`config.mk`:
```
export PLATFORM = ihp-sg13g2
export DESIGN_NAME = btn_conditioner
export DESIGN_NICKNAME = d
export VERILOG_FILES = /design/src/rtl/btn_pkg.sv /design/src/rtl/btn_channel.sv /design/src/rtl/btn_conditioner.sv
export SDC_FILE = /design/constraint.sdc
export NUM_CORES = 1
export LEC_CHECK = 0
export ABC_AREA = 1
export BUFFER_PORTS_ARGS = -buffer_cell sg13g2_buf_2
export CORE_MARGIN = 20
export CORE_UTILIZATION = 55
export DETAILED_ROUTE_END_ITERATION = 7
export MAX_ROUTING_LAYER = Metal4
export PLACE_DENSITY = 0.74
export SYNTH_ARGS = -nofsm -noshare
export SYNTH_HDL_FRONTEND = slang
export SYNTH_SLANG_ARGS = --single-unit
```
`constraint.sdc`:
```
create_clock -name clk -period 2.2 [get_ports clk]
set_input_delay 0.44 -clock clk [delete_from_list [all_inputs] [get_ports clk]]
set_output_delay 0.44 -clock clk [all_outputs]
set_load 0.02 [all_outputs]
```
`src/rtl/btn_pkg.sv`:
```
// Shared types and constants for the push-button conditioning chain.
package btn_pkg;

   typedef enum logic [1:0] {
      REL   = 2'd0,
      DELAY = 2'd1,
      RPT   = 2'd2
   } rpt_state_e;

   localparam int BTN_U = 3;
   localparam int BTN_D = 2;
   localparam int BTN_L = 1;
   localparam int BTN_R = 0;

   // 100 MHz defaults: 10 ms debounce, 500 ms first repeat, 100 ms repeat period.
   localparam int DEF_NBTN         = 4;
   localparam int DEF_DB_CYCLES    = 1_000_000;
   localparam int DEF_REPEAT_DELAY = 50_000_000;
   localparam int DEF_REPEAT_RATE  = 10_000_000;
   localparam int DEF_CNT_W        = 27;

endpackage

```
`src/rtl/btn_channel.sv`:
```
// One button: 2-flop synchronizer, counter debouncer and press/release/auto-repeat FSM.
module btn_channel
   import btn_pkg::*;
#(
   parameter int DB_CYCLES    = DEF_DB_CYCLES,
   parameter int REPEAT_DELAY = DEF_REPEAT_DELAY,
   parameter int REPEAT_RATE  = DEF_REPEAT_RATE,
   parameter int CNT_W        = DEF_CNT_W
) (
   input  logic clk,
   input  logic clr,
   input  logic raw_i,
   output logic level_o,
   output logic press_o,
   output logic release_o,
   output logic repeat_o
);

   localparam logic [CNT_W-1:0] DB_LAST  = CNT_W'(DB_CYCLES - 1);
   localparam logic [CNT_W-1:0] RD_LAST  = CNT_W'(REPEAT_DELAY - 1);
   localparam logic [CNT_W-1:0] RR_LAST  = CNT_W'(REPEAT_RATE - 1);
   localparam logic [CNT_W-1:0] CNT_ONE  = CNT_W'(1);

   logic             s1_q, s2_q;
   logic             level_q, level_d;
   logic [CNT_W-1:0] dcnt_q, dcnt_d;
   logic [CNT_W-1:0] rcnt_q, rcnt_d;
   rpt_state_e       state_q, state_d;
   logic             press_q, press_d;
   logic             release_q, release_d;
   logic             repeat_q, repeat_d;
   logic             rise, fall;

   always_ff @(posedge clk or negedge clr) begin
      if (!clr) begin
         s1_q      <= 1'b0;
         s2_q      <= 1'b0;
         level_q   <= 1'b0;
         dcnt_q    <= '0;
         rcnt_q    <= '0;
         state_q   <= REL;
         press_q   <= 1'b0;
         release_q <= 1'b0;
         repeat_q  <= 1'b0;
      end else begin
         s1_q      <= raw_i;
         s2_q      <= s1_q;
         level_q   <= level_d;
         dcnt_q    <= dcnt_d;
         rcnt_q    <= rcnt_d;
         state_q   <= state_d;
         press_q   <= press_d;
         release_q <= release_d;
         repeat_q  <= repeat_d;
      end
   end

   // Any cycle where the synchronized input agrees with the level restarts the count.
   always_comb begin
      level_d = level_q;
      dcnt_d  = '0;
      if (s2_q != level_q) begin
         if (dcnt_q == DB_LAST) begin
            level_d = s2_q;
         end else begin
            dcnt_d = dcnt_q + CNT_ONE;
         end
      end
   end

   // Edges are taken from the next level so pulses land in the cycle the level changes.
   assign rise = level_d & ~level_q;
   assign fall = ~level_d & level_q;

   always_comb begin
      state_d   = state_q;
      rcnt_d    = rcnt_q;
      press_d   = 1'b0;
      release_d = 1'b0;
      repeat_d  = 1'b0;
      case (state_q)
         REL: begin
            if (rise) begin
               press_d  = 1'b1;
               repeat_d = 1'b1;
               rcnt_d   = '0;
               state_d  = DELAY;
            end
         end
         DELAY: begin
            if (fall) begin
               release_d = 1'b1;
               rcnt_d    = '0;
               state_d   = REL;
            end else if (rcnt_q == RD_LAST) begin
               repeat_d = 1'b1;
               rcnt_d   = '0;
               state_d  = RPT;
            end else begin
               rcnt_d = rcnt_q + CNT_ONE;
            end
         end
         RPT: begin
            if (fall) begin
               release_d = 1'b1;
               rcnt_d    = '0;
               state_d   = REL;
            end else if (rcnt_q == RR_LAST) begin
               repeat_d = 1'b1;
               rcnt_d   = '0;
            end else begin
               rcnt_d = rcnt_q + CNT_ONE;
            end
         end
         default: begin
            state_d = REL;
            rcnt_d  = '0;
         end
      endcase
   end

   assign level_o   = level_q;
   assign press_o   = press_q;
   assign release_o = release_q;
   assign repeat_o  = repeat_q;

endmodule

```
`src/rtl/btn_conditioner.sv`:
```
// Conditions NBTN raw push-buttons into debounced levels and press/release/repeat pulses.
module btn_conditioner
   import btn_pkg::*;
#(
   parameter int NBTN         = DEF_NBTN,
   parameter int DB_CYCLES    = DEF_DB_CYCLES,
   parameter int REPEAT_DELAY = DEF_REPEAT_DELAY,
   parameter int REPEAT_RATE  = DEF_REPEAT_RATE,
   parameter int CNT_W        = DEF_CNT_W
) (
   input  logic            clk,
   input  logic            clr,
   input  logic [NBTN-1:0] btn_raw,
   output logic [NBTN-1:0] btn_level,
   output logic [NBTN-1:0] btn_press,
   output logic [NBTN-1:0] btn_release,
   output logic [NBTN-1:0] btn_repeat
);

   genvar gi;
   generate
      for (gi = 0; gi < NBTN; gi++) begin : g_chan
         btn_channel #(
            .DB_CYCLES    (DB_CYCLES),
            .REPEAT_DELAY (REPEAT_DELAY),
            .REPEAT_RATE  (REPEAT_RATE),
            .CNT_W        (CNT_W)
         ) u_chan (
            .clk       (clk),
            .clr       (clr),
            .raw_i     (btn_raw[gi]),
            .level_o   (btn_level[gi]),
            .press_o   (btn_press[gi]),
            .release_o (btn_release[gi]),
            .repeat_o  (btn_repeat[gi])
         );
      end
   endgenerate

endmodule
```
* Word level (Yosys, flattened, before mapping)
Index checks and enable logic that the tools add are counted.
** Storage, ports and cells
- Output and inout bits :: 16
- Register bits after elaboration :: 248
** Cells by class
- Multiplexer cells :: 96
- Reductions and logical operators :: 12
- Equality and inequality tests :: 36
- Bitwise logic cells :: 16
- Add/sub/neg operators :: 8
** Operators by type and width (count)
- two-way mux 27 bit :: 28
- case mux 27 bit (3 select lines) :: 4
- adder 27 x 1 -> 27 bit, second input constant :: 8
- equality test 27 x 20 -> 1 bit, second input constant :: 4
- equality test 27 x 24 -> 1 bit, second input constant :: 4
- equality test 27 x 26 -> 1 bit, second input constant :: 4
- two-way mux 1 bit :: 40
- two-way mux 2 bit :: 16
- case mux 2 bit (3 select lines) :: 4
- inequality test 2 x 1 -> 1 bit, second input constant :: 8
- inequality test 3 x 1 -> 1 bit, second input constant :: 4
- case mux 1 bit (3 select lines) :: 4
- AND reduction 3 bit :: 4
- bitwise AND 1 bit :: 8
- equality test 2 x 1 -> 1 bit, second input constant :: 4
- equality test 2 bit, second input constant :: 4
- logical NOT 2 bit :: 4
- NOT 1 bit :: 8
- OR reduction 2 bit :: 4
- inequality test 1 bit :: 4

* Depth between registers and ports, before layout
Gate-level depths: netlist of run 1.
- Depth in word-level cells :: 7
- Depth in mapped cells :: 18

* By module
A second synthesis of run 1 with hierarchy kept.
** Unflattened totals
- Cells, all modules :: 1436
- Area, all modules :: 21656.4 µm²
** By module, submodules not included
- btn_channel at g_chan[0].u_chan ... :: area an instance 5403.2 µm², instances 2, cells an instance 356
- btn_channel at g_chan[3].u_chan :: area an instance 5426.8 µm², instances 1, cells an instance 363
- btn_channel at g_chan[1].u_chan :: area an instance 5423.2 µm², instances 1, cells an instance 361

* Worst setup path before layout of run 1
Ideal clock, no wire load.
- Kind :: flip-flop to flip-flop
- From :: register g_chan[2].u_chan.dcnt_q[0]
- To :: register g_chan[2].u_chan.dcnt_q[25]
- Data required time :: 2.074 ns
- Arrival time :: 1.603 ns
- Stages on the path, launching flop included :: 18
- Buffers on the path :: 0
- Setup slack :: 0.471 ns
- Cell sequence :: dfrbpq_1 > nand2_1 > nor2b_2 > nand2_2 > nor2b_2 > nand2_2 > nor2b_2 > nand2_1 > nor2b_2 > nand3_1 > nor3_2 > nand3_1 > nor2b_2 > nand3_1 > nor2_2 > nand2_1 > nand2_1 > a21oi_1
** Between the ends
- Word-level cells in the longest chain between the ends :: 3
- Elaborated cells between the ends (all ways) :: 4
** RTL lines
- start, declared :: line btn_channel.sv:26 : logic [CNT_W-1:0] dcnt_q, dcnt_d;
- start signal, assigned :: line btn_channel.sv:49 : dcnt_q <= dcnt_d;
- adder 27 x 1 -> 27 bit or equality test 27 x 20 -> 1 bit (tied branches) :: line btn_channel.sv:66, btn_channel.sv:63
- two-way mux 27 bit (*) :: line btn_channel.sv:63 : if (dcnt_q == DB_LAST) begin
- two-way mux 27 bit (*) :: line btn_channel.sv:62 : if (s2_q != level_q) begin
- net g_chan[2].u_chan.dcnt_d[25] :: line btn_channel.sv:26
Mark *: on every way through the listed nets, which the timed path passes. The rest lies on a longest branch.
A chain may end at the register's enable or synchronous reset.

* Worst setup path in the final report of run 1
- From :: register g_chan[0].u_chan.dcnt_q[0]
- To :: register g_chan[0].u_chan.dcnt_q[25]
** Between the ends
- Word-level cells in the longest chain between the ends :: 3
- Elaborated cells between the ends (all ways) :: 4
** RTL lines (line)
- start, declared :: btn_channel.sv:26
- start signal, assigned :: btn_channel.sv:49
- adder 27 x 1 -> 27 bit or equality test 27 x 20 -> 1 bit (tied branches) :: btn_channel.sv:66, btn_channel.sv:63
- two-way mux 27 bit (*) :: btn_channel.sv:63
- two-way mux 27 bit (*) :: btn_channel.sv:62
- net g_chan[0].u_chan.dcnt_d[25] :: btn_channel.sv:26
Marked as above.

==> results of run 1 <==
-- synth_stat cells, drive strengths merged --
| cell | count |
|---|---|
| nor2 | 257 |
| nand3b | 4 |
| and2 | 14 |
| inv | 245 |
| nand2 | 178 |
| a21oi | 49 |
| buf | 41 |
| nand3 | 64 |
| nor3 | 196 |
| nor4 | 44 |
| xor2 | 2 |
| o21ai | 57 |
| nand4 | 41 |
| a221oi | 5 |
| nor2b | 38 |
| xnor2 | 5 |
| nand2b | 15 |
| and3 | 9 |
| a22oi | 5 |
| dfrbpq | 248 |
| or2 | 2 |
-- worst paths after layout --
check                           slack (ps)                                 start  depth (start not counted)                               endpoint
worst max-delay path                   160  g_chan[0].u_chan.dcnt_q[0]$_DFF_PN0_                         12  g_chan[0].u_chan.dcnt_q[25]$_DFF_PN0_
worst min-delay path                   190       g_chan[0].u_chan.s1_q$_DFF_PN0_                          0        g_chan[0].u_chan.s2_q$_DFF_PN0_
worst max register to register         160  g_chan[0].u_chan.dcnt_q[0]$_DFF_PN0_                         12  g_chan[0].u_chan.dcnt_q[25]$_DFF_PN0_
worst min register to register         190       g_chan[0].u_chan.s1_q$_DFF_PN0_                          0        g_chan[0].u_chan.s2_q$_DFF_PN0_
max in group asynchronous             1120                                   clr                          4        g_chan[0].u_chan.s2_q$_DFF_PN0_
min in group asynchronous              570                                   clr                          2  g_chan[2].u_chan.dcnt_q[22]$_DFF_PN0_
-- logic make-up after synthesis --
kind of cell,share of synthesized area (%)
AO/OA/AOI/OAI,4.841
AND/OR/NAND/NOR,33.40
flip-flops,54.04
XOR/XNOR,0.4519
buffers and inverters,7.271
-- what timing repair did --
| action | in CTS | in global routing |
|---|---|---|
| setup buffers | 0 | 22 |
| endpoints found under the setup margin | 0 | 31 |
| endpoints found under the hold margin | 0 | 0 |
| gates resized for setup | 0 | 9 |
-- power breakdown --
part           internal [uW]  switching, uW
registers               6120           8.61
logic                   28.6           90.9
clock network           2410           1270
total                   8560           1370
-- registers in the layout, summed over array words and instances, names as in the netlist --
signal and flops:
g_chan.u_chan.s1_q 4, g_chan.u_chan.s2_q 4, g_chan.u_chan.rcnt_q 108, g_chan.u_chan.repeat_o 4, g_chan.u_chan.level_o 4, g_chan.u_chan.state_q 8, g_chan.u_chan.press_o 4, g_chan.u_chan.dcnt_q 108
g_chan.u_chan.release_o 4
-- worst reg2reg max path, stage by stage, from the launching register on --
cell      delay [ps]
dfrbpq_1         200
nand2_2           80
nor3_2           130
nand4_1          190
nor3_2           170
nand4_1          210
nor3_2           180
buf_1            120
nand4_1          120
nor3_2           180
nand2_1          130
or2_1            130
a21oi_1           60
-- metrics by stage --
stage	power, uW	instances
after floorplan	6214	1519
after global placement	6301	1569
after detailed placement	6303	1569
after CTS	9972	1610
after global routing	10140	1632
final	9935	1632
-- layout make-up --
class	count	area [um2]
clock buffer	41	1664
fill	1968	14830
inverter	245	1337
multi-input combinational	985	8749
sequential	248	12150
timing repair buffer	113	898.1
-- routing by layer --
| metal | vias to the layer above | routed length (um) |
|---|---|---|
| Metal1 | 5393 | - |
| Metal5 | - | 0 |
| Metal3 | 164 | 15020 |
| Metal2 | 4571 | 19140 |
| Metal4 | 0 | 849 |
==> impl_metrics.toml, run 1 <==
[logic_synthesis]
synth_top_area_cell = "dfrbpq_1"
syn-instance-count = 1519
avgSynthCellArea_um2 = 14.80
ys_warn_count = 1
ys_seq_elements = 248
synth_area_leaders = "dfrbpq_1, nor2_1, nor3_1, inv_1, nand2_1"
synth_top_area_share_pct = 54.04
synth_fp_nets = 1525
ys_types = 27
seq_area_frac_synth_pct = 54.04
synth_area_um2 = 22480

[timing]
final_max_slew_viol_count = 0
setup_viol = 0
worst_pin_slew_ps = 402.6
layout_min_cycle_time_ps = 2042
fmax_mhz = 489.7
fin_worst_skew_ps = 9.067
fin_setup_tns_ps = 0
hold_violations = 0
finalWorstSetupSlack_ps = 158.0
slew-limit-headroom_pct = 83.94
post-route-period-util_pct = 92.82
drv_fanout = 0
hold_slack_ps = 191.5

[place]
place_area_um2 = 22920
dp_slack_ps = 131.1
gp_congestion = 0.5693
io_buffer_count = 21
dpl.hpwl_um = 26120

[worst_setup_path]
crit_slowest_cell = "nand4_1"
cp.arrival_ps = 2210
cp_max_fo = 5
cp-start-kind = "flip-flop"
cp_cell_sequence = "nand2_2 > nor3_2 > nand4_1 > nor3_2 > nand4_1 > nor3_2 > buf_1 > nand4_1 > nor3_2 > nand2_1 > or2_1 > a21oi_1"
cpLargestDelayFamily = "simple AND/OR/NAND/NOR gates"
endpoint_kind = "flip-flop"
cp.required_ps = 2360
worstSetupPathType = "reg -> reg"
max_stage_delay_ps = 210
cp_common_cell = "nor3_2"
cp_num_buf_inv = 1

[global_route]
grt_busiest_layer = "Metal2"
overflow = 0
grt_pass1_wl_um = 58470
metal2_usage_pct = 20.25
antenna_found_initial = 0
grtUsagemetal4_pct = 0
grt.total_usage_pct = 10.95
grt_max_degree = 9
grt_pass1_vias = 10090
metal3_usage_pct = 12.24

[die]
die_area_um2 = 58650
die_h_um = 242.2
core-area_um2 = 39630
rows = 52
num_tap_cells = 0
initial_core_util_pct = 56.74
fp.dieW_um = 242.2
io_pins = 22

[drt]
ant_nets = 0
wirelength_um = 35020
vias = 10130
drtPass1Iterations = 5
post-route-drc-count = 0
drt_iter0_drc = 453
vias_per_cell = 6.206
wire_per_inst_um = 21.46

[layout]
mostFrequentLayoutCell = "dfrbpq_1"
utilization_pct = 62.58
fin_nets = 1639
final_layout_size_suffix_gt1_share_pct = 8.762
layout_common_cells = "dfrbpq_1, nor2_1, inv_1"
areaGrowthSynthToFinish_pct = 10.30
n_antenna_cell = 0
fin_area_um2 = 24800

[power]
power_density_nw_per_um2 = 400.6
irDropWorstVdd_uv = 9058
leakagePower_uw = 1.055

[clocking]
cts_buffer_depth = 3
cts_root_buf = "buf_8"
cts_inserted_buffers = 40
cts.clk_slew.worst_paths_ps = 20
cts.sinks = 248
worstSkewPairLatency_ps = 290
ctsHoldBuffers = 0
h-tree-depth = 3
cts_tree = "done"

[status]
outcome = "finished clean"

[run]
maxCapViolCount = 0

[min_path]
holdCritPathClass = "reg -> reg"
(Power assumes the default switching activity.)
==> inputs of run 2 (changes only) <==
--- a/config.mk
+++ b/config.mk
@@ -8,10 +8,10 @@
 export ABC_AREA = 1
 export BUFFER_PORTS_ARGS = -buffer_cell sg13g2_buf_2
 export CORE_MARGIN = 20
-export CORE_UTILIZATION = 55
+export CORE_UTILIZATION = 62
 export DETAILED_ROUTE_END_ITERATION = 7
 export MAX_ROUTING_LAYER = Metal4
-export PLACE_DENSITY = 0.74
+export PLACE_DENSITY = 0.82
 export SYNTH_ARGS = -nofsm -noshare
 export SYNTH_HDL_FRONTEND = slang
 export SYNTH_SLANG_ARGS = --single-unit
==> run 2 against run 1 <==
Net effect: via count rose by 2.3%; flip-flop and latch count stayed put; die area decreased by 9.5%; critical endpoint is now g_chan[0].u_chan.dcnt_q[21]$_DFF_PN0_; critical path depth is 2 higher; clock power hardly changed; fmax down 2.6%; first-iteration DRC count is 5.1% higher; non-clock buffer count increased by 6; combinational power barely moved; worst setup slack worse by 55 ps.
==> impl_metrics.toml, run 2 (synthesized netlist as in run 1, its figures left out) <==
[die]
num_tap_cells = 0
core-area_um2 = 35210
die_h_um = 230.4
fp.dieW_um = 230.4
initial_core_util_pct = 63.86
rows = 49
die_area_um2 = 53100
io_pins = 22

[timing]
worst_pin_slew_ps = 403.6
fin_worst_skew_ps = 11.25
slew-limit-headroom_pct = 83.91
post-route-period-util_pct = 95.32
fmax_mhz = 476.9
layout_min_cycle_time_ps = 2097
fin_setup_tns_ps = 0
setup_viol = 0
drv_fanout = 0
final_max_slew_viol_count = 0
rsz0062_at_grt = "yes"
hold_violations = 0

[worst_setup_path]
cp_max_fo = 4
cp-start-kind = "flip-flop"
cp.required_ps = 2350
crit_slowest_cell = "nand4_1"
cp_cell_sequence = "nand2_2 > nor3_2 > nand4_1 > nor3_2 > nand4_1 > nor3_2 > nand2_2 > nor2_2 > inv_2 > nor3_2 > nand2_2 > nor2_1 > nor2_1 > nor3_1"
worstSetupPathType = "reg -> reg"
cp_common_cell = "nor3_2"
cpLargestDelayFamily = "simple AND/OR/NAND/NOR gates"
cp.arrival_ps = 2240
cp_num_buf_inv = 1
endpoint_kind = "flip-flop"
max_stage_delay_ps = 220

[layout]
final_cells = 1638
final_layout_size_suffix_gt1_share_pct = 8.730
layout_top_registers = "g_chan.u_chan.dcnt_q (108), g_chan.u_chan.rcnt_q (108), g_chan.u_chan.state_q (8)"
fin_area_um2 = 24860
final-seq-area_um2 = 12150
areaGrowthSynthToFinish_pct = 10.56
fin_nets = 1645
utilization_pct = 70.60
layout_common_cells = "dfrbpq_1, nor2_1, inv_1"
n_antenna_cell = 0
mostFrequentLayoutCell = "dfrbpq_1"
multi_input_area_um2 = 8764
fillers = 1581

[global_route]
grt_max_degree = 9
grt_pass1_vias = 10130
grt_pass1_wl_um = 58510
antenna_found_initial = 0
grt.total_usage_pct = 11.96
overflow = 0

[clocking]
cts_tree = "done"
cts.sinks = 248
cts_inserted_buffers = 40
cts.clk_slew.worst_paths_ps = 20
h-tree-depth = 3
worstSkewPairLatency_ps = 290
cts_root_buf = "buf_8"
cts_buffer_depth = 3
ctsHoldBuffers = 0

[drt]
ant_nets = 0
dr_wl_metal3_um = 14660
wirelength_um = 35580
wl_metal2_um = 19730
vias = 10360
wire_per_inst_um = 21.72
metal4_length_um = 1189
drtPass1Iterations = 5
vias_per_cell = 6.325
post-route-drc-count = 0
drt_iter0_drc = 476

[place]
io_buffer_count = 21
place_inst = 1569
place_area_um2 = 22910
gp_congestion = 0.5812
dpl.hpwl_um = 26310

[power]
power_density_nw_per_um2 = 399.1
leakagePower_uw = 0.7881
total_power_uw = 9920
irDropWorstVdd_uv = 6084

[run]
maxCapViolCount = 0

[status]
outcome = "finished clean"

[min_path]
holdCritPathClass = "reg -> reg"
## run 2: cell types whose count changed in the layout (fill, tap and decap cells not counted), sizes merged
cell and delta:
buf +6
## run 2: where the power goes
group,total (uW),internal (uW),switching (uW)
Combinational,121,28.4,92.3
Clock,3670,2410,1260
Sequential,6130,6120,8.17
## run 2: path summary, 6_finish.rpt
kind / startpoint / to / slack [ps] / cells past startpoint
worst max-delay path: g_chan[0].u_chan.dcnt_q[0]$_DFF_PN0_ / g_chan[0].u_chan.dcnt_q[21]$_DFF_PN0_ / 100 / 14
worst min-delay path: g_chan[1].u_chan.s1_q$_DFF_PN0_ / g_chan[1].u_chan.s2_q$_DFF_PN0_ / 190 / 0
worst max register to register: g_chan[0].u_chan.dcnt_q[0]$_DFF_PN0_ / g_chan[0].u_chan.dcnt_q[21]$_DFF_PN0_ / 100 / 14
worst min register to register: g_chan[1].u_chan.s1_q$_DFF_PN0_ / g_chan[1].u_chan.s2_q$_DFF_PN0_ / 190 / 0
max in group asynchronous: clr / g_chan[2].u_chan.repeat_o$_DFF_PN0_ / 1100 / 4
min in group asynchronous: clr / g_chan[3].u_chan.rcnt_q[8]$_DFFE_PN0P_ / 420 / 1
## run 2: what timing repair did
item,CTS,global route
endpoints found under the hold margin,0,0
setup buffers,0,28
endpoints found under the setup margin,0,33
resized for setup,0,11
## run 2: cell type report
type	instances	share of cell area [%]
Sequential cell	248	48.88
Multi-Input combinational cell	985	35.26
Clock buffer	41	6.693
Inverter	245	5.380
Timing Repair Buffer	119	3.796
## run 2: metal layers
metal   GRT usage, %  vias up  part of all wire (%)
Metal1             -     5388                     -
Metal3         12.97      247                    41
Metal5             -        -                     0
Metal4       0.08159        0                   3.3
Metal2         22.53     4725                    55
## run 2: metrics by stage
stage / hold slack, ps / setup WS [ps]
2_1_floorplan: 183.6 / 470.7
3_3_place_gp: 184.4 / 246.1
3_5_place_dp: 184.2 / 126.1
4_1_cts: 191.1 / 97.63
5_1_grt: 194.1 / -49.97
6_report: 191.0 / 103.0
